Note: the PDK is modified. The flow below ran on IHP SG13G2 with a modified .lib file, in which the cells' delays, pin capacitances and power were randomly rescaled. The results are therefore not those of the original IHP SG13G2. The other PDK files (.lef, .gds, wire RC) are unchanged.

`config.mk`:
```
export PLATFORM = ihp-sg13g2
export DESIGN_NAME = store_commit_queue
export DESIGN_NICKNAME = d
export VERILOG_FILES = /design/src/rtl/store_commit_queue_pkg.sv /design/src/rtl/store_queue_ram.sv /design/src/rtl/store_commit_queue.sv
export SDC_FILE = /design/constraint.sdc
export NUM_CORES = 1
export LEC_CHECK = 0
export ABC_AREA = 1
export BUFFER_PORTS_ARGS = -buffer_cell sg13g2_buf_2
export CORE_AREA = 20 20 367 266
export CTS_CLUSTER_DIAMETER = 60
export CTS_CLUSTER_SIZE = 8
export DETAILED_ROUTE_END_ITERATION = 10
export DIE_AREA = 0 0 387 286
export GPL_ROUTABILITY_DRIVEN = 0
export LIB_FILES = /design/modified/sg13g2_stdcell_typ_1p20V_25C.lib
export PLACE_DENSITY_LB_ADDON = 0.08
export SYNTH_ARGS = -nofsm -noshare
export SYNTH_HDL_FRONTEND = slang
export SYNTH_SLANG_ARGS = --single-unit
```
`constraint.sdc`:
```
create_clock -name clk -period 3.9 [get_ports clk]
set_clock_uncertainty 0.05 [all_clocks]
set_input_delay 0 -clock clk [delete_from_list [all_inputs] [get_ports clk]]
set_output_delay 0 -clock clk [all_outputs]
set_load 0.01 [all_outputs]
```
`src/rtl/store_commit_queue_pkg.sv`:
```
// Shared store-queue types: default depth and the 68-bit store entry.
package store_commit_queue_pkg;

    localparam int SCQ_DEPTH = 8;

    typedef struct packed {
        logic [31:0] addr;
        logic [31:0] data;
        logic [3:0]  wstrb;
    } store_entry_t;

    localparam int SCQ_ENTRY_W = $bits(store_entry_t);

endpackage

```
`src/rtl/store_queue_ram.sv`:
```
// Store entry storage, DEPTH x 68 bits, payload is never reset.
// Latency: write visible at the next edge, read is combinational.
// Backpressure: none; the owner only writes slots it has allocated.
module store_queue_ram
    import store_commit_queue_pkg::*;
#(
    parameter int DEPTH = SCQ_DEPTH,
    parameter int AW    = $clog2(DEPTH)
) (
    input  logic                   clk,
    input  logic                   wr_en,
    input  logic [AW-1:0]          wr_idx,
    input  logic [SCQ_ENTRY_W-1:0] wr_dat,
    input  logic [AW-1:0]          rd_idx,
    output logic [SCQ_ENTRY_W-1:0] rd_dat
);

    logic [SCQ_ENTRY_W-1:0] mem [DEPTH];

    always_ff @(posedge clk) begin
        if (wr_en) begin
            mem[wr_idx] <= wr_dat;
        end
    end

    assign rd_dat = mem[rd_idx];

endmodule

```
`src/rtl/store_commit_queue.sv`:
```
// In-order store queue: allocate at tail, commit at cptr, drain to D-cache from head.
// Latency: a committed store requests the D-cache the cycle after its commit edge.
// Backpressure: push_ready drops when full or flushing; drain stalls while dc_ack is low.
module store_commit_queue
    import store_commit_queue_pkg::*;
#(
    parameter int DEPTH = SCQ_DEPTH
) (
    input  logic                   clk,
    input  logic                   rst,
    input  logic                   push_valid,
    input  logic [31:0]            push_addr,
    input  logic [31:0]            push_data,
    input  logic [3:0]             push_wstrb,
    output logic                   push_ready,
    input  logic                   fire0,
    input  logic                   fire1,
    input  logic                   flush,
    output logic                   dc_req,
    output logic [31:0]            dc_addr,
    output logic [31:0]            dc_data,
    output logic [3:0]             dc_wstrb,
    input  logic                   dc_ack,
    output logic                   full,
    output logic                   empty,
    output logic                   err,
    output logic [$clog2(DEPTH):0] cmt_cnt
);

    localparam int AW = $clog2(DEPTH);
    localparam int PW = AW + 1;

    // Pointers carry one extra wrap bit so full and empty are distinguishable.
    logic [PW-1:0] head_q;
    logic [PW-1:0] cptr_q;
    logic [PW-1:0] tail_q;
    logic          err_q;

    logic [PW-1:0] occ;
    logic [PW-1:0] uncmt;
    logic [PW-1:0] fire_n;
    logic [PW-1:0] cptr_post;
    logic          over_commit;
    logic          push_go;
    logic          drain_go;

    store_entry_t  wr_ent;
    store_entry_t  rd_ent;

    assign occ        = tail_q - head_q;
    assign full       = (occ == PW'(DEPTH));
    assign empty      = (occ == '0);
    assign push_ready = !full && !flush;
    assign push_go    = push_valid && push_ready;

    // Commits only cover stores already allocated; a same-cycle push is never committable.
    assign fire_n      = PW'(fire0) + PW'(fire1);
    assign uncmt       = tail_q - cptr_q;
    assign over_commit = (fire_n > uncmt);
    assign cptr_post   = over_commit ? tail_q : (cptr_q + fire_n);

    // dc_req depends on registered pointers only, so dc_ack never reaches it combinationally.
    assign dc_req   = (head_q != cptr_q);
    assign drain_go = dc_req && dc_ack;
    assign cmt_cnt  = cptr_q - head_q;
    assign err      = err_q;

    always_ff @(posedge clk or negedge rst) begin
        if (!rst) begin
            head_q <= '0;
            cptr_q <= '0;
            tail_q <= '0;
            err_q  <= 1'b0;
        end else begin
            head_q <= head_q + PW'(drain_go);
            cptr_q <= cptr_post;
            // Flush drops everything past the post-commit boundary.
            if (flush) begin
                tail_q <= cptr_post;
            end else if (push_go) begin
                tail_q <= tail_q + PW'(1);
            end
            if (over_commit) begin
                err_q <= 1'b1;
            end
        end
    end

    assign wr_ent = '{addr: push_addr, data: push_data, wstrb: push_wstrb};

    store_queue_ram #(
        .DEPTH (DEPTH),
        .AW    (AW)
    ) u_ram (
        .clk    (clk),
        .wr_en  (push_go),
        .wr_idx (tail_q[AW-1:0]),
        .wr_dat (wr_ent),
        .rd_idx (head_q[AW-1:0]),
        .rd_dat (rd_ent)
    );

    assign dc_addr  = rd_ent.addr;
    assign dc_data  = rd_ent.data;
    assign dc_wstrb = rd_ent.wstrb;

endmodule

```
`ihp-sg13g2_excerpts/config.mk`:
```
# Excerpt of ihp-sg13g2/config.mk
# A value set with ?= is a default, which the design's own settings replace.
export DONT_USE_CELLS += \
sg13g2_lgcp_1 \
sg13g2_sighold \
sg13g2_slgcp_1 \
sg13g2_dfrbp_2
export IO_PLACER_V ?= Metal2
export IO_PLACER_H ?= Metal3
export CORE_MARGIN ?= 17.5
export PLACE_DENSITY ?= 0.65
export MIN_ROUTING_LAYER    ?= Metal2
export MAX_ROUTING_LAYER    ?= Metal5
```
`ihp-sg13g2_excerpts/tech.lef`:
```
# Excerpt of ihp-sg13g2/lef/sg13g2_tech.lef
LAYER Metal1
  TYPE ROUTING ;
  DIRECTION HORIZONTAL ;
  PITCH 0.42 ;
  WIDTH 0.16 ;
END Metal1
LAYER Metal2
  TYPE ROUTING ;
  DIRECTION VERTICAL ;
  PITCH 0.48 ;
  WIDTH 0.20 ;
END Metal2
LAYER Metal3
  TYPE ROUTING ;
  DIRECTION HORIZONTAL ;
  PITCH 0.42 ;
  WIDTH 0.20 ;
END Metal3
LAYER Metal4
  TYPE ROUTING ;
  DIRECTION VERTICAL ;
  PITCH 0.48 ;
  WIDTH 0.20 ;
END Metal4
LAYER Metal5
  TYPE ROUTING ;
  DIRECTION HORIZONTAL ;
  PITCH 0.42 ;
  WIDTH 0.20 ;
END Metal5
# Excerpt of ihp-sg13g2/lef/sg13g2_stdcell.lef
SITE CoreSite
  CLASS CORE ;
  SIZE 0.48 BY 3.78 ;
END CoreSite
```
`ihp-sg13g2_excerpts/setRC.tcl`:
```
# Excerpt of ihp-sg13g2/setRC.tcl
# Resistance in kohm and capacitance in pF, per um of wire. Final timing uses extracted values instead.
set_layer_rc -layer Metal2 -resistance 2.53519E-03 -capacitance 1.69121E-04
set_layer_rc -layer Metal3 -resistance 1.54329E-03 -capacitance 1.82832E-04
set_layer_rc -layer Metal4 -resistance 6.31424E-04 -capacitance 1.66454E-04
set_layer_rc -layer Metal5 -resistance 6.84051E-04 -capacitance 8.57431E-05
set_wire_rc -signal -resistance 2.07259E-03 -capacitance 1.73072E-04
set_wire_rc -clock -resistance 2.48603E-03 -capacitance 1.44812E-04
```
`ihp-sg13g2_excerpts/modified/cells.lib`:
```
/* Modified .lib (not the original IHP SG13G2 values) */
/* An excerpt, not the whole library; the values are the modified ones that the flow read. Cells:
   for some kinds of gate, the type with the most instances after synthesis of run 1. It also covers
   part of the worst setup path after synthesis of run 1. Delay tables are given for some arcs of
   that path, cut to the rows and columns near its slews and loads. The other tables are samples,
   cut to their first index points. Other cells, attributes and tables are omitted. */
/* /design/modified/sg13g2_stdcell_typ_1p20V_25C.lib (modified) */
library (sg13g2_stdcell_typ_1p20V_25C) {
  delay_model : table_lookup;
  capacitive_load_unit (1,pf);
  leakage_power_unit : "1pW";
  time_unit : "1ns";
  voltage_unit : "1V";
  nom_voltage : 1.2;
  power_lut_template (POWER_7x7ds1) {
    variable_1 : input_transition_time;
    variable_2 : total_output_net_capacitance;
  }
  lu_table_template (TIMING_DELAY_7x7ds1) {
    variable_1 : input_net_transition;
    variable_2 : total_output_net_capacitance;
  }
  power_lut_template (passive_POWER_7x1ds1) {
    variable_1 : input_transition_time;
  }
  cell (sg13g2_a21oi_1) {
    area : 9.072;
    cell_leakage_power : 133.938;
    pin (Y) {
      direction : "output";
      function : "!((A1*A2)+B1)";
      max_capacitance : 0.3;
      timing () {
        related_pin : "A1";
        timing_sense : negative_unate;
        timing_type : combinational;
        cell_rise (TIMING_DELAY_7x7ds1) {
          index_1 ("0.0186, 0.0966");
          index_2 ("0.001, 0.0234, 0.039");
          values ( \
            "0.0591069, 0.225166, 0.338607", \
            "0.0915362, 0.266064, 0.38004" \
          );
        }
      }
    }
    pin (A1) {
      direction : "input";
      capacitance : 0.00415921;
    }
    pin (A2) {
      direction : "input";
      capacitance : 0.0042083;
    }
    pin (B1) {
      direction : "input";
      capacitance : 0.00397204;
    }
  }
  cell (sg13g2_buf_1) {
    area : 7.2576;
    cell_leakage_power : 81.6346;
    pin (X) {
      direction : "output";
      function : "A";
      max_capacitance : 0.3;
    }
    pin (A) {
      direction : "input";
      capacitance : 0.0027387;
    }
  }
  cell (sg13g2_buf_8) {
    area : 23.5872;
    pin (X) {
      direction : "output";
      function : "A";
      max_capacitance : 2.4;
      timing () {
        related_pin : "A";
        timing_sense : positive_unate;
        timing_type : combinational;
        cell_fall (TIMING_DELAY_7x7ds1) {
          index_1 ("0.0186, 0.0966");
          index_2 ("0.001, 0.1872, 0.312");
          values ( \
            "0.064932, 0.132442, 0.169231", \
            "0.103204, 0.17196, 0.208811" \
          );
        }
      }
    }
    pin (A) {
      direction : "input";
      capacitance : 0.0103646;
    }
  }
  cell (sg13g2_dfrbpq_1) {
    area : 48.9888;
    cell_leakage_power : 449.254;
    pin (Q) {
      direction : "output";
      function : "IQ";
      max_capacitance : 0.3;
      timing () {
        related_pin : "CLK";
        timing_sense : non_unate;
        timing_type : rising_edge;
        cell_rise (TIMING_DELAY_7x7ds1) {
          index_1 ("0.0186, 0.0966");
          index_2 ("0.001, 0.0234");
          values ( \
            "0.2204, 0.312394", \
            "0.273375, 0.36618" \
          );
        }
      }
    }
    pin (CLK) {
      direction : "input";
      capacitance : 0.00335131;
      internal_power () {
        rise_power (passive_POWER_7x1ds1) {
          index_1 ("0.0186, 0.0966, 0.174");
          values ( \
            "0.00950025, 0.00916803, 0.00919073" \
          );
        }
      }
    }
    pin (D) {
      direction : "input";
      capacitance : 0.00171774;
    }
    pin (RESET_B) {
      direction : "input";
      capacitance : 0.00615486;
    }
    ff (IQ,IQN) {
      clear : "RESET_B'";
      clocked_on : "CLK";
      next_state : "D";
    }
  }
  cell (sg13g2_inv_1) {
    area : 5.4432;
    cell_leakage_power : 44.1022;
    pin (Y) {
      direction : "output";
      function : "!(A)";
      max_capacitance : 0.3;
      internal_power () {
        related_pin : "A";
        rise_power (POWER_7x7ds1) {
          index_1 ("0.0186, 0.0966, 0.174");
          index_2 ("0.001, 0.0234");
          values ( \
            "0.00171576, 0.00220636", \
            "0.00171525, 0.00193326", \
            "0.00192258, 0.00187032" \
          );
        }
      }
    }
    pin (A) {
      direction : "input";
      capacitance : 0.0040431;
    }
  }
  cell (sg13g2_inv_8) {
    area : 18.144;
    pin (Y) {
      direction : "output";
      function : "!(A)";
      max_capacitance : 2.4;
      timing () {
        related_pin : "A";
        timing_sense : negative_unate;
        timing_type : combinational;
        cell_fall (TIMING_DELAY_7x7ds1) {
          index_1 ("0.0186, 0.0966");
          index_2 ("0.001, 0.1872");
          values ( \
            "0.024065, 0.109195", \
            "0.046938, 0.178008" \
          );
        }
      }
    }
    pin (A) {
      direction : "input";
      capacitance : 0.0316555;
    }
  }
  cell (sg13g2_nand2_1) {
    area : 7.2576;
    cell_leakage_power : 103.994;
    pin (Y) {
      direction : "output";
      function : "!(A*B)";
      max_capacitance : 0.3;
    }
    pin (A) {
      direction : "input";
      capacitance : 0.0032611;
    }
    pin (B) {
      direction : "input";
      capacitance : 0.00336528;
    }
  }
  cell (sg13g2_nand2_2) {
    area : 10.8864;
    pin (Y) {
      direction : "output";
      function : "!(A*B)";
      max_capacitance : 0.6;
      timing () {
        related_pin : "A";
        timing_sense : negative_unate;
        timing_type : combinational;
        cell_fall (TIMING_DELAY_7x7ds1) {
          index_1 ("0.174, 0.3294, 0.6408");
          index_2 ("0.001, 0.0468");
          values ( \
            "0.0949213, 0.323174", \
            "0.119847, 0.411995", \
            "0.155965, 0.544368" \
          );
        }
      }
    }
    pin (A) {
      direction : "input";
      capacitance : 0.00631853;
    }
    pin (B) {
      direction : "input";
      capacitance : 0.00645584;
    }
  }
  cell (sg13g2_nor2_1) {
    area : 7.2576;
    cell_leakage_power : 78.7773;
    pin (Y) {
      direction : "output";
      function : "!(A+B)";
      max_capacitance : 0.3;
      timing () {
        related_pin : "A";
        timing_sense : negative_unate;
        timing_type : combinational;
        cell_fall (TIMING_DELAY_7x7ds1) {
          index_1 ("0.0186, 0.0966");
          index_2 ("0.001, 0.0234");
          values ( \
            "0.0238896, 0.0728265", \
            "0.0488649, 0.117085" \
          );
        }
      }
      internal_power () {
        related_pin : "B";
        rise_power (POWER_7x7ds1) {
          index_1 ("0.0186, 0.0966");
          index_2 ("0.001, 0.0234");
          values ( \
            "0.00304878, 0.00361903", \
            "0.00293493, 0.00327331" \
          );
        }
      }
    }
    pin (A) {
      direction : "input";
      capacitance : 0.003588;
    }
    pin (B) {
      direction : "input";
      capacitance : 0.00344449;
    }
  }
  cell (sg13g2_nor2_2) {
    area : 10.8864;
    pin (Y) {
      direction : "output";
      function : "!(A+B)";
      max_capacitance : 0.3;
      timing () {
        related_pin : "B";
        timing_sense : negative_unate;
        timing_type : combinational;
        cell_fall (TIMING_DELAY_7x7ds1) {
          index_1 ("0.0186, 0.0966");
          index_2 ("0.001, 0.0234");
          values ( \
            "0.0187692, 0.0452299", \
            "0.0367016, 0.0826973" \
          );
        }
      }
    }
    pin (A) {
      direction : "input";
      capacitance : 0.00684792;
    }
    pin (B) {
      direction : "input";
      capacitance : 0.0066131;
    }
  }
  cell (sg13g2_o21ai_1) {
    area : 9.072;
    cell_leakage_power : 145.636;
    pin (Y) {
      direction : "output";
      function : "!((A1+A2)*B1)";
      max_capacitance : 0.3;
      timing () {
        related_pin : "A1";
        timing_sense : negative_unate;
        timing_type : combinational;
        cell_rise (TIMING_DELAY_7x7ds1) {
          index_1 ("0.0186, 0.0966, 0.174");
          index_2 ("0.001, 0.0234, 0.039");
          values ( \
            "0.0755309, 0.252699, 0.374012", \
            "0.107744, 0.289316, 0.410949", \
            "0.128689, 0.320654, 0.442733" \
          );
        }
      }
    }
    pin (A1) {
      direction : "input";
      capacitance : 0.00354013;
    }
    pin (A2) {
      direction : "input";
      capacitance : 0.00350763;
    }
    pin (B1) {
      direction : "input";
      capacitance : 0.00337011;
    }
  }
  cell (sg13g2_or2_1) {
    area : 9.072;
    cell_leakage_power : 125.236;
    pin (X) {
      direction : "output";
      function : "(A+B)";
      max_capacitance : 0.3;
      timing () {
        related_pin : "A";
        timing_sense : positive_unate;
        timing_type : combinational;
        cell_rise (TIMING_DELAY_7x7ds1) {
          index_1 ("0.0186, 0.0966");
          index_2 ("0.001, 0.0234, 0.039");
          values ( \
            "0.0665127, 0.144362, 0.195613", \
            "0.110366, 0.188833, 0.240147" \
          );
        }
      }
    }
    pin (A) {
      direction : "input";
      capacitance : 0.00333281;
    }
    pin (B) {
      direction : "input";
      capacitance : 0.00310111;
    }
  }
  cell (sg13g2_tiehi) {
    area : 7.2576;
    cell_leakage_power : 47.6142;
    pin (L_HI) {
      direction : "output";
      function : "1";
    }
  }
  cell (sg13g2_xnor2_1) {
    area : 14.5152;
    cell_leakage_power : 132.442;
    pin (Y) {
      direction : "output";
      function : "!(A^B)";
      max_capacitance : 0.3;
      timing () {
        related_pin : "A";
        timing_sense : non_unate;
        timing_type : combinational;
        cell_rise (TIMING_DELAY_7x7ds1) {
          index_1 ("0.0186, 0.0966, 0.174");
          index_2 ("0.001, 0.0234, 0.039");
          values ( \
            "0.0766985, 0.262845, 0.389649", \
            "0.115532, 0.308202, 0.435519", \
            "0.139657, 0.347377, 0.475795" \
          );
        }
      }
    }
    pin (A) {
      direction : "input";
      capacitance : 0.00646506;
    }
    pin (B) {
      direction : "input";
      capacitance : 0.00585156;
    }
  }
}
```
(results with the modified .lib)
* Use of the excerpt's cells after synthesis of run 1
** Instances and area
- nor2_1 :: count 943, area of all instances 6843.9 µm²
- dfrbpq_1 :: count 557, area of all instances 27286.8 µm²
- inv_1 :: count 492, area of all instances 2678.1 µm²
- o21ai_1 :: count 281, area of all instances 2549.2 µm²
- a21oi_1 :: count 274, area of all instances 2485.7 µm²
- buf_1 :: count 225, area of all instances 1633.0 µm²
- buf_8 :: count 33, area of all instances 778.4 µm²
- nand2_1 :: count 11, area of all instances 79.8 µm²
- xnor2_1 :: count 10, area of all instances 145.2 µm²
- inv_8 :: count 5, area of all instances 90.7 µm²
- nor2_2 :: count 5, area of all instances 54.4 µm²
- nand2_2 :: count 2, area of all instances 21.8 µm²
- or2_1 :: count 2, area of all instances 18.1 µm²
- tiehi :: count 1, area of all instances 7.3 µm²
- types not in the excerpt (10) :: count 1082, area of all instances 10333.0 µm²
- all cells :: count 3923, area of all instances 55005.4 µm²

* Slew, load and delay along the worst setup path after synthesis of run 1
Ideal clock, no wire load.
** Start of the path
- Kind :: register -> register
- Clock arrival at the launching flip-flop :: 0.0000 ns
** Arcs
- dfrbpq_1 :: arc CLK->Q, edges rise->rise, input slew 0.0000 ns, fanout 1, load 0.0105 pF, arc delay 0.2469 ns, output arrival 0.2469 ns
- buf_8 :: arc A->X, edges rise->rise, input slew 0.0758 ns, fanout 9, load 0.0603 pF, arc delay 0.1103 ns, output arrival 0.3572 ns
- inv_8 :: arc A->Y, edges rise->fall, input slew 0.0465 ns, fanout 5, load 0.0172 pF, arc delay 0.0411 ns, output arrival 0.3982 ns
- nor2_1 :: arc B->Y, edges fall->rise, input slew 0.0266 ns, fanout 1, load 0.0068 pF, arc delay 0.0687 ns, output arrival 0.4669 ns
- nor2_2 :: arc B->Y, edges rise->fall, input slew 0.0718 ns, fanout 2, load 0.0063 pF, arc delay 0.0405 ns, output arrival 0.5074 ns
- nor2b_2 :: arc B_N->Y, edges fall->fall, input slew 0.0297 ns, fanout 2, load 0.0097 pF, arc delay 0.0824 ns, output arrival 0.5898 ns
- nor3_2 :: arc C->Y, edges fall->rise, input slew 0.0314 ns, fanout 2, load 0.0103 pF, arc delay 0.0880 ns, output arrival 0.6777 ns
- nor3_2 :: arc B->Y, edges rise->fall, input slew 0.1041 ns, fanout 4, load 0.0230 pF, arc delay 0.0860 ns, output arrival 0.7637 ns
- nor3_2 :: arc C->Y, edges fall->rise, input slew 0.0613 ns, fanout 4, load 0.0484 pF, arc delay 0.2627 ns, output arrival 1.0264 ns
- nand2_2 :: arc A->Y, edges rise->fall, input slew 0.3148 ns, fanout 2, load 0.0074 pF, arc delay 0.1575 ns, output arrival 1.1840 ns
- buf_4 :: arc A->X, edges fall->fall, input slew 0.1231 ns, fanout 10, load 0.0382 pF, arc delay 0.1388 ns, output arrival 1.3228 ns
- buf_8 :: arc A->X, edges fall->fall, input slew 0.0479 ns, fanout 10, load 0.0705 pF, arc delay 0.1047 ns, output arrival 1.4275 ns
- buf_4 :: arc A->X, edges fall->fall, input slew 0.0436 ns, fanout 10, load 0.0637 pF, arc delay 0.1217 ns, output arrival 1.5492 ns
- nor3_2 :: arc C->Y, edges fall->rise, input slew 0.0643 ns, fanout 1, load 0.0036 pF, arc delay 0.0681 ns, output arrival 1.6172 ns
- nor2_1 :: arc A->Y, edges rise->fall, input slew 0.0785 ns, fanout 1, load 0.0017 pF, arc delay 0.0451 ns, output arrival 1.6624 ns
** End of the path
- Data arrival time :: 1.6624 ns
- Required time :: 3.6804 ns
- Setup slack :: 2.0180 ns

(results with the modified .lib)
==> out/qor.txt, run 1 <==
IO buf count - 151
Vias in the first global route - 26400
Crit path cell chain - buf_1 > buf_1 > buf_1 > buf_1 > buf_1 > buf_1 > buf_1 > buf_1 > buf_1 > buf_1 > o21ai_1 > a21oi_1 > nor3_1 > nor2_1 > buf_2
Synth warnings - 1
Sequential Area - 27300 µm²
Post-synth top cells - nor2_1 (943), dfrbpq_1 (557), nor3_1 (527), inv_1 (492), nor2b_1 (413)
Die W - 387 µm
Failing checks - max-fanout violations
Vias - 26500
DR iter-0 viols - 1465
CTS Sinks - 557
Area contributors post-synth - dfrbpq_1 (50%), nor2_1 (12%), nor3_1 (8.7%)
Syn avg cell area - 14.0 µm²
Area share of and/or/nand/nor cells after synthesis - 0.294
Hold Slack - 0.107 ns
FMAX - 310 MHz
Final period utilization - 0.827
Area of the core - 83800 µm²
Hold buffers post-CTS - 71
Detailed-route DRC error count - 0
Max_cap viols - 0
Multi-input logic area - 21400 µm²
Final #Nets - 4903
Drt via density - 5.47
Reg-to-Reg End - u_ram.mem[7][34]$_DFFE_PP_
Data required time at the worst endpoint - 3.85 ns
Die area - 111000 µm²
Crit. End Element - output port
R2R depth - 15
Non-Filler Instances - 4838
CTS clk-pin slew, worst paths - 0.03 ns
Final wirelength - 114 mm
CP bufs+invs - 11
Critical Path Start Type - flip-flop
Largest net degree at the start of global routing - 17
Synthesized cell area - 55000 µm²
I/O pins - 152
Well Taps - 0
Syn Inst Count - 3923
Post-synth cell types - 24
Worst skew pair latency - 0.36 ns
Cell family with most CP delay - buffers and inverters
Setup violations, final - 0
Seq cells post-synth - 557
Primary FF master, synth - dfrbpq_1
Cell mode on critical path - buf_1
Grt ovf - 0
Ant diodes - 0
Post-layout min period - 3.23 ns
CTS tree - built
Cell with the most instances after synthesis - nor2_1
DP HPWL - 84.2 mm
Slowest CP cell - dfrbpq_1
Post_cts resized - 0
Least-Margin Pin Slew - 0.595 ns
Drt pass-1 iters - 5
Layout cell share with drive strength beyond 1 - 0.0666
XOR/XNOR Fraction of Synth Area - 0.00369
Crit path max fanout - 8
Lkg Pwr - 1320 nW
Overall routing resource usage - 0.132
Post-DRT Antenna Nets - 0
Status - finished, violations left
CTS root buffer - buf_16
Crit path launch - head_q[2]$_DFF_PN0_
Slew headroom - 0.763
Area Growth Syn to Fin - 18.9%
Final Power - 26.6 mW
Initial Util - 0.656
CP max stage delay - 0.38 ns
Compound-Gate Fraction of Synth Area - 0.0915
Max-fanout violation count - 1
Worst hold path class - input port to flip-flop
Setup TNS - 0 ns
Initial antenna violation count - 0
Setup crit end - dc_data[28]
H-Tree Depth - 4
Num CTS Buffers - 87
Yosys top cell by area - dfrbpq_1
Die Y-Extent - 286 µm
Max Root-Sink Buffers - 3
R2r setup slk - 0.83 ns
First-pass GRT wire length - 178 mm
Hold depth - 6
Setup repair after global routing missed its margin - no
Largest family of logic cells by synthesized area - simple AND/OR/NAND/NOR gates
Worst vdd ir - 4800 µV
Worst r2r src - head_q[2]$_DFF_PN0_
Critical path class - flip-flop to output port
Share of the synthesized area in the top cell type - 0.496
Pwr per Cell Area - 406 nW/µm²
Hold Fails Final Rpt - 0
Post-synthesis mux area share - 0
Filler Cell Count - 3718
Final Max Slew Viols - 0
Routed wire per std cell - 23.6 µm
Core Rows - 64
Placed cells - 4668
Setup Buffers After CTS - 0
CP Depth - 15
Register area share after synthesis - 0.496
CP Data Arrival Time - 3.18 ns
[cell usage in the layout, fill, tap and decap left out, drive strengths merged]
master	count
nand2	13
buf	653
or2	2
dfrbpq	557
dlygate4sd3	71
xnor2	10
nor2b	415
tiehi	544
a21oi	274
xor2	4
nor3	564
inv	501
nand3	1
nor2	948
o21ai	281
[metal layers]
layer	track usage	vias up	wire length, µm
Metal5	0	-	34
Metal4	0.00134	4	3970
Metal3	0.217	641	51100
Metal2	0.320	11800	59200
Metal1	-	14000	-
[sequential cells by signal, summed over array words and instances (netlist names)]
name       cells
u_ram.mem    544
cptr_q         4
head_q         4
tail_q         4
err            1
[through the flow]
stage	area (µm²)	utilization	worst slack (ns)
finish	65400	0.780	0.674
global route	65400	0.780	0.360
CTS	65400	0.780	0.615
detailed placement	59800	0.713	0.849
global placement	59800	0.713	0.930
floorplan	58900	-	2.02
[how the worst min path moves through the flow]
stage	start	endpoint	slack, ns
floorplan	rst	cptr_q[0]$_DFF_PN0_	0.09
global placement	flush	push_ready	0.22
detailed placement	flush	push_ready	0.23
CTS	fire1	cptr_q[0]$_DFF_PN0_	0.05
global route	fire0	cptr_q[0]$_DFF_PN0_	0.09
finish	fire1	cptr_q[0]$_DFF_PN0_	0.11
[worst register-to-register path: cells and delay by family (launching register included)]
kind / cells / stage delay (ns)
buffers and inverters: 5 / 1.06
flip-flops: 1 / 0.38
AND/OR/NAND/NOR: 10 / 1.41
[area by class of cell]
| class | instances | area share |
|---|---|---|
| Inverter | 500 | 0.0428 |
| Clock buffer | 98 | 0.0674 |
| Multi-Input combinational cell | 2512 | 0.328 |
| Tie cell | 544 | 0.0604 |
| Timing Repair Buffer | 626 | 0.0844 |
| Sequential cell | 557 | 0.417 |
| Clock inverter | 1 | 0.000111 |
[logic make-up (layout without fill, tap and decap cells)]
kind of cell	count (synthesis)	count (layout)
simple gates	1943	1943
compound gates	555	555
flops	557	557
buf+inv	853	1225
other cells	1	544
xor+xnor	14	14
[power by group]
part / switching (mW) / total [mW] / internal [mW]
Clock: 2.02 / 6.72 / 4.70
Sequential: 0.882 / 10.4 / 9.48
Combinational: 5.53 / 9.50 / 3.97
Total: 8.43 / 26.6 / 18.1
Power figures use the tool's default switching activity.
==> run 2: changes to the inputs <==
--- a/config.mk
+++ b/config.mk
@@ -7,11 +7,11 @@
 export LEC_CHECK = 0
 export ABC_AREA = 1
 export BUFFER_PORTS_ARGS = -buffer_cell sg13g2_buf_2
-export CORE_AREA = 20 20 367 266
+export CORE_AREA = 20 20 399 289
 export CTS_CLUSTER_DIAMETER = 60
 export CTS_CLUSTER_SIZE = 8
 export DETAILED_ROUTE_END_ITERATION = 10
-export DIE_AREA = 0 0 387 286
+export DIE_AREA = 0 0 419 309
 export GPL_ROUTABILITY_DRIVEN = 0
 export LIB_FILES = /design/modified/sg13g2_stdcell_typ_1p20V_25C.lib
 export PLACE_DENSITY_LB_ADDON = 0.08
==> constraint.sdc (replaced) <==
create_clock -name clk -period 2.9 [get_ports clk]
set_clock_uncertainty 0.05 [all_clocks]
set_input_delay 0 -clock clk [delete_from_list [all_inputs] [get_ports clk]]
set_output_delay 0 -clock clk [all_outputs]
set_load 0.01 [all_outputs]
(results with the modified .lib)
==> run 2 against run 1 <==
  * The run still ends with max-fanout violations unresolved
  * Combinational power is 36% higher
  * Worst setup slack worse by 0.46 ns
  * Register-to-register slack worse by 0.62 ns
  * Largest cell class unchanged
==> out/qor.txt, run 2 (synthesis results as in run 1) <==
Max-fanout violation count - 1 (unchanged)
Core Rows - 70 (+9.4%)
Reg power frac - 0.386 (-0.004)
Setup TNS - 0 ns (unchanged)
CTS tree - built
Final Max Slew Viols - 0 (unchanged)
P_sw - 11.4 mW (+36%)
Overall routing resource usage - 0.117 (-0.0147)
Clock share of power - 0.255 (+0.002)
Final #Nets - 4934 (+0.63%)
Sw Share - 0.317 (about the same)
Setup violations, final - 0 (unchanged)
Largest register FFs - 544 (unchanged)
Setup repair after global routing missed its margin - yes
Critical Path Start Type - flip-flop
Grt ovf - 0 (unchanged)
Initial antenna violation count - 1 (+1)
Least-Margin Pin Slew - 0.486 ns (-0.109 ns)
Status - finished, violations left
First-pass GRT wire length - 183 mm (+2.8%)
FMAX - 372 MHz
R2r setup slk - 0.21 ns (-0.62 ns)
I/O pins - 152 (unchanged)
Non-Filler Instances - 4873 (+0.72%)
CTS clk-pin slew, worst paths - 0.03 ns (about the same)
Combinational fraction of design power - 0.358 (about the same)
H-Tree Depth - 4 (unchanged)
Slew headroom - 0.806 (+0.0435)
Max_cap viols - 0 (unchanged)
Well Taps - 0 (unchanged)
Ant diodes - 0 (unchanged)
Setup Buffers After CTS - 0 (unchanged)
Die W - 419 µm (+8.3%)
Num CTS Buffers - 88 (+1.1%)
Final wirelength - 117 mm (+2.6%)
CP Data Arrival Time - 2.82 ns (-0.36 ns)
Vias - 26000 (-1.9%)
Lkg Pwr - 2080 nW (+58%)
Vias in the first global route - 26800 (+1.8%)
Most frequent cells in the layout - nor2_1 (943), dfrbpq_1 (556), tiehi (544)
Layout cell share with drive strength beyond 1 - 0.0757 (+0.00917)
Die Y-Extent - 309 µm (+8.0%)
Detailed-route DRC error count - 0 (unchanged)
DR iter-0 viols - 1221 (-17%)
Post-layout min period - 2.69 ns
CTS root buffer - buf_16
Largest net degree at the start of global routing - 17 (unchanged)
Drt via density - 5.33 (-2.6%)
Final worst slack - 0.212 ns (-0.463 ns)
Worst hold path class - input port to flip-flop
Post-DRT Antenna Nets - 0 (unchanged)
Failing checks - max-fanout violations
Top reg by flops - u_ram.mem
Max Root-Sink Buffers - 3 (unchanged)
Routed wire per std cell - 24.1 µm (+1.9%)
Worst skew pair latency - 0.36 ns (about the same)
IO buf count - 151 (unchanged)
Data required time at the worst endpoint - 3.04 ns (-0.81 ns)
CTS Sinks - 557 (unchanged)
Critical path class - flip-flop to flip-flop
Placed cells - 4698 (+0.64%)
Hold Fails Final Rpt - 0 (unchanged)
Pre-CTS WS - 0.236 ns (-0.614 ns)
Pwr per Cell Area - 547 nW/µm² (+35%)
Worst vdd ir - 11500 µV (+140%)
Crit. End Element - flip-flop
Drt pass-1 iters - 7 (+2)
Area of the core - 100000 µm² (+20%)
DP HPWL - 87.5 mm (+3.9%)
Crit path max fanout - 8 (unchanged)
Most common cell after layout, fill and taps aside - nor2_1
Area Growth Syn to Fin - 19.7%
Final period utilization - 0.927
WL Metal2 - 58.7 mm (-0.85%)
WL Metal4 - 2.57 mm (-35%)
Die area - 129000 µm² (+17%)
Metal3 Wirelength - 56.1 mm (+9.6%)
Initial Util - 0.549 (-0.107)
Cell internal pwr - 24.6 mW (+35%)
-- run 2: cell count changes in the layout (fill, tap and decap cells not counted), sizes merged --
cell	before	now
buf	653	687
inv	501	502
-- run 2: metal layers --
metal	GRT usage	share of wire	vias to the layer above
Metal1	-	-	14000
Metal2	0.269	0.50	11500
Metal3	0.206	0.48	446
Metal4	0.000952	0.022	7
Metal5	0	0.00048	-
-- run 2: path summary, 6_finish.rpt --
kind,startpoint,endpoint,cells past startpoint
min in group asynchronous,rst,err$_DFFE_PN0N_,2
max,head_q[0]$_DFF_PN0_,u_ram.mem[3][29]$_DFFE_PP_,15
max in group asynchronous,rst,tail_q[2]$_DFFE_PN0P_,3
min reg2reg,u_ram.mem[7][63]$_DFFE_PP_,u_ram.mem[7][63]$_DFFE_PP_,2
min,fire1,cptr_q[0]$_DFF_PN0_,6
max reg2reg,head_q[0]$_DFF_PN0_,u_ram.mem[3][29]$_DFFE_PP_,15
-- run 2: layout make-up --
class | count | area [µm²]
fill | 5306 | 34400
clock buffer | 102 | 4460
sequential | 557 | 27300
clock inverter | 2 | 14.5
multi-input combinational | 2512 | 21400
timing repair buffer | 656 | 5910
inverter | 500 | 2800
tie | 544 | 3950
-- run 2: timing repair --
action                     in CTS  in global routing
hold buffers                   71                  0
resized for setup               4                 12
hold endpoints to repair      553                  0
setup endpoints to repair       9                 16
-- run 2: power by group through the flow --
| stage | Combinational [mW] | Sequential, mW | Clock (mW) |
|---|---|---|---|
| floorplan | 9.23 | 13.6 | 0 |
| global placement | 12.6 | 13.9 | 0 |
| detailed placement | 12.8 | 14.0 | 0 |
| CTS | 12.9 | 13.9 | 9.22 |
| global route | 14.3 | 14.1 | 9.50 |
| finish | 12.9 | 13.9 | 9.19 |
-- run 2: worst max-delay path, cell delays in order (launching register included) --
cell and delay [ns]:
dfrbpq_1 0.39, inv_4 0.13, nor2_1 0.09, nor2_2 0.06, nor2b_2 0.07, nor2_1 0.05
nor2b_2 0.07, nor3_2 0.06, nor3_2 0.29, inv_8 0.12, buf_1 0.16, nor2_2 0.26
buf_1 0.27, buf_1 0.28, nor2_1 0.08, nor2_1 0.07
-- run 2: through the flow --
| stage | power (mW) | hold WS [ns] | util | cell area (µm²) |
|---|---|---|---|---|
| floorplan | 22.8 | 0.0868 | - | 58900 |
| global placement | 26.5 | 0.200 | 0.600 | 60200 |
| detailed placement | 26.7 | 0.191 | 0.600 | 60200 |
| CTS | 36.1 | 0.0308 | 0.657 | 65800 |
| global route | 38.0 | 0.0422 | 0.657 | 65800 |
| finish | 36.0 | 0.0847 | 0.657 | 65800 |
==> run 3: changes to the inputs <==
--- a/config.mk
+++ b/config.mk
@@ -7,12 +7,13 @@
 export LEC_CHECK = 0
 export ABC_AREA = 1
 export BUFFER_PORTS_ARGS = -buffer_cell sg13g2_buf_2
-export CORE_AREA = 20 20 399 289
+export CORE_AREA = 20 20 439 317
 export CTS_CLUSTER_DIAMETER = 60
 export CTS_CLUSTER_SIZE = 8
 export DETAILED_ROUTE_END_ITERATION = 10
-export DIE_AREA = 0 0 419 309
+export DIE_AREA = 0 0 459 337
 export GPL_ROUTABILITY_DRIVEN = 0
+export GPL_TIMING_DRIVEN = 0
 export LIB_FILES = /design/modified/sg13g2_stdcell_typ_1p20V_25C.lib
 export PLACE_DENSITY_LB_ADDON = 0.08
 export SYNTH_ARGS = -nofsm -noshare
(results with the modified .lib)
==> run 3 against run 2 <==
  * The run still ends with max-fanout violations unresolved
  * Worst hold slack gained 0.029 ns
  * Routed wire length rose by 26%
  * Critical path depth rose by 6
  * Die area is 19% higher
  * Via count is 3.2% higher
  * Clock-buffer cell count rose by 7
  * Non-clock buffer count increased by 126
  * Largest power group is now combinational logic
  * Utilization shrank 10 points
  * Fmax down 3.4%
  * Register-to-register slack worse by 0.096 ns
==> out/qor.txt, run 3 (synthesis results as in run 1) <==
Status - finished, violations left
Failing checks - max-fanout violations
Post-layout min period - 2.78 ns (+0.0958 ns)
R2R depth - 21 (+6)
Hold path startpoint - fire1
Reg power frac - 0.363 (-0.023)
Die area - 155000 µm² (+19%)
Num CTS Buffers - 92 (+4.5%)
FMAX - 359 MHz (-3.4%)
DP HPWL - 117 mm (+34%)
Hold depth - 6 (unchanged)
Lkg Pwr - 3100 nW (+49%)
Worst Hold End - cptr_q[0]$_DFF_PN0_
Clock share of power - 0.249 (-0.006)
Placed cells - 4819 (+2.6%)
CP max stage delay - 0.28 ns (-0.11 ns)
Final Power - 38.0 mW (+5.6%)
Most frequent cells in the layout - nor2_1 (943), dfrbpq_1 (557), tiehi (544)
Hold Fails Final Rpt - 0 (unchanged)
Area Growth Syn to Fin - 23.1%
Die W - 459 µm (+9.5%)
Worst skew pair latency - 0.38 ns (+0.02 ns)
CTS Sinks - 557 (unchanged)
Combinational fraction of design power - 0.388 (+0.030)
IO buf count - 82 (-46%)
Post-DRT Antenna Nets - 0 (unchanged)
Max Root-Sink Buffers - 3 (unchanged)
Non-Filler Instances - 5010 (+2.8%)
Grt ovf - 0 (unchanged)
Core Rows - 77 (+10%)
Data required time at the worst endpoint - 3.05 ns (about the same)
P_sw - 12.7 mW (+11%)
Max-fanout violation count - 1 (unchanged)
Vias in the first global route - 27500 (+2.6%)
Critical Path Start Type - flip-flop
Overall routing resource usage - 0.123 (+0.00589)
Initial antenna violation count - 1 (unchanged)
Largest net degree at the start of global routing - 17 (unchanged)
Filler Cell Count - 7028 (+32%)
Sw Share - 0.334 (+0.0171)
CP bufs+invs - 13 (+8)
Final wirelength - 147 mm (+26%)
Routed wire per std cell - 29.4 µm (+22%)
Critical path class - flip-flop to flip-flop
CTS clk-pin slew, worst paths - 0.03 ns (about the same)
Setup violations, final - 0 (unchanged)
Top reg by flops - u_ram.mem
Final Max Slew Viols - 0 (unchanged)
Reg-to-Reg End - u_ram.mem[6][55]$_DFFE_PP_
Cell mode on critical path - buf_2
Initial Util - 0.452 (-0.0974)
Drt via density - 5.35 (+0.39%)
Most common cell after layout, fill and taps aside - nor2_1
CTS tree - built
Vias - 26800 (+3.2%)
Cell internal pwr - 25.3 mW (+3.0%)
Drt pass-1 iters - 5 (-2)
Detailed-route DRC error count - 0 (unchanged)
Crit path cell chain - buf_8 > buf_4 > inv_8 > buf_2 > nor2_1 > nor2_1 > nand3_1 > buf_2 > nor3_2 > nor3_2 > buf_8 > inv_8 > buf_2 > nor3_2 > buf_4 > buf_8 > buf_2 > buf_4 > buf_2 > nor2b_1 > nor2_1
Die Y-Extent - 337 µm (+9.1%)
CP Data Arrival Time - 2.94 ns (+0.12 ns)
Layout cell share with drive strength beyond 1 - 0.0856 (+0.00991)
Crit path max fanout - 8 (unchanged)
Largest register FFs - 544 (unchanged)
Well Taps - 0 (unchanged)
Pwr per Cell Area - 561 nW/µm² (+2.6%)
I/O pins - 152 (unchanged)
Final period utilization - 0.960 (+0.0330)
Ant diodes - 0 (unchanged)
CTS root buffer - buf_16
Worst hold path class - input port to flip-flop
Cell family with most CP delay - buffers and inverters
First-pass GRT wire length - 213 mm (+17%)
Max_cap viols - 0 (unchanged)
Crit. End Element - flip-flop
R2r setup slk - 0.12 ns (-0.10 ns)
DR iter-0 viols - 1398 (+14%)
Slowest CP cell - dfrbpq_1
H-Tree Depth - 4 (unchanged)
Fin util - 0.556 (-0.101)
Least-Margin Pin Slew - 0.534 ns (+0.0485 ns)
Area of the core - 122000 µm² (+22%)
Worst r2r src - tail_q[0]$_DFFE_PN0P_
Setup repair after global routing missed its margin - no
Slew headroom - 0.787 (-0.0193)
Final #Nets - 5064 (+2.6%)
Worst vdd ir - 6410 µV (-44%)
[run 3: changes by cell type in the layout (fill, tap and decap cells not counted)]
cell	previous run	this run
buf_1	375	451
inv_16	0	1
dfrbpq_1	556	557
dfrbpq_2	1	0
buf_4	6	53
buf_8	7	42
inv_4	2	5
buf_2	202	177
[run 3: through the flow]
step           hold WS, ns  worst slack [ns]  TNS, ns  cell area, µm²
2_1_floorplan       0.0868              1.02        0           58900
3_5_place_dp         0.274             -1.45  -319.16           61700
3_3_place_gp         0.263             0.450        0           59700
4_1_cts             0.0626           0.00746        0           67600
6_report             0.114             0.116        0           67700
5_1_grt              0.116           0.00349        0           67700
[run 3: final cells by class]
type	count	area, µm²	area share
Sequential cell	557	27300	0.403
Multi-Input combinational cell	2512	21400	0.316
Clock buffer	109	4570	0.0674
Timing Repair Buffer	429	4120	0.0608
Tie cell	544	3950	0.0583
Buffer	353	3510	0.0519
Inverter	500	2820	0.0417
Clock inverter	6	58.1	0.000857
[run 3: layer usage]
metal	track usage	part of all wire	vias to the layer above	routed length, µm
Metal5	0.000481	0.0022	-	330
Metal4	0.00187	0.028	18	4140
Metal3	0.235	0.52	548	76800
Metal2	0.257	0.45	11900	66100
Metal1	-	-	14300	-
[run 3: worst max path at each step]
stage | endpoint | cells past startpoint | startpoint
4_1_cts | u_ram.mem[2][63]$_DFFE_PP_ | 20 | tail_q[0]$_DFFE_PN0P_
5_1_grt | u_ram.mem[0][18]$_DFFE_PP_ | 21 | tail_q[0]$_DFFE_PN0P_
3_5_place_dp | u_ram.mem[2][56]$_DFFE_PP_ | 18 | head_q[1]$_DFF_PN0_
3_3_place_gp | u_ram.mem[7][58]$_DFFE_PP_ | 16 | head_q[1]$_DFF_PN0_
6_report | u_ram.mem[6][55]$_DFFE_PP_ | 21 | tail_q[0]$_DFFE_PN0P_
2_1_floorplan | u_ram.mem[0][10]$_DFFE_PP_ | 14 | tail_q[1]$_DFFE_PN0P_
[run 3: what timing repair did]
item / 4_1_cts / 5_1_grt
hold buffers: 71 / 0
pin swaps: 3 / 0
setup buffers: 4 / 1
resized for setup: 49 / 22
hold endpoints to repair: 531 / 0
setup endpoints to repair: 549 / 216
[run 3: power groups by stage]
stage | Combinational, mW | Clock (mW) | Sequential, mW
floorplan | 9.23 | 0 | 13.6
global route | 16.2 | 9.78 | 14.0
detailed placement | 14.5 | 0 | 13.8
finish | 14.8 | 9.46 | 13.8
global placement | 13.4 | 0 | 13.8
CTS | 14.7 | 9.47 | 13.8
[run 3: worst reg2reg max path, stage delays in order (launching register included)]
cell	delay, ns
dfrbpq_1	0.28
buf_8	0.10
buf_4	0.15
inv_8	0.06
buf_2	0.15
nor2_1	0.08
nor2_1	0.05
nand3_1	0.07
buf_2	0.11
nor3_2	0.05
nor3_2	0.13
buf_8	0.12
inv_8	0.04
buf_2	0.14
nor3_2	0.09
buf_4	0.18
buf_8	0.11
buf_2	0.17
buf_4	0.18
buf_2	0.19
nor2b_1	0.07
nor2_1	0.06
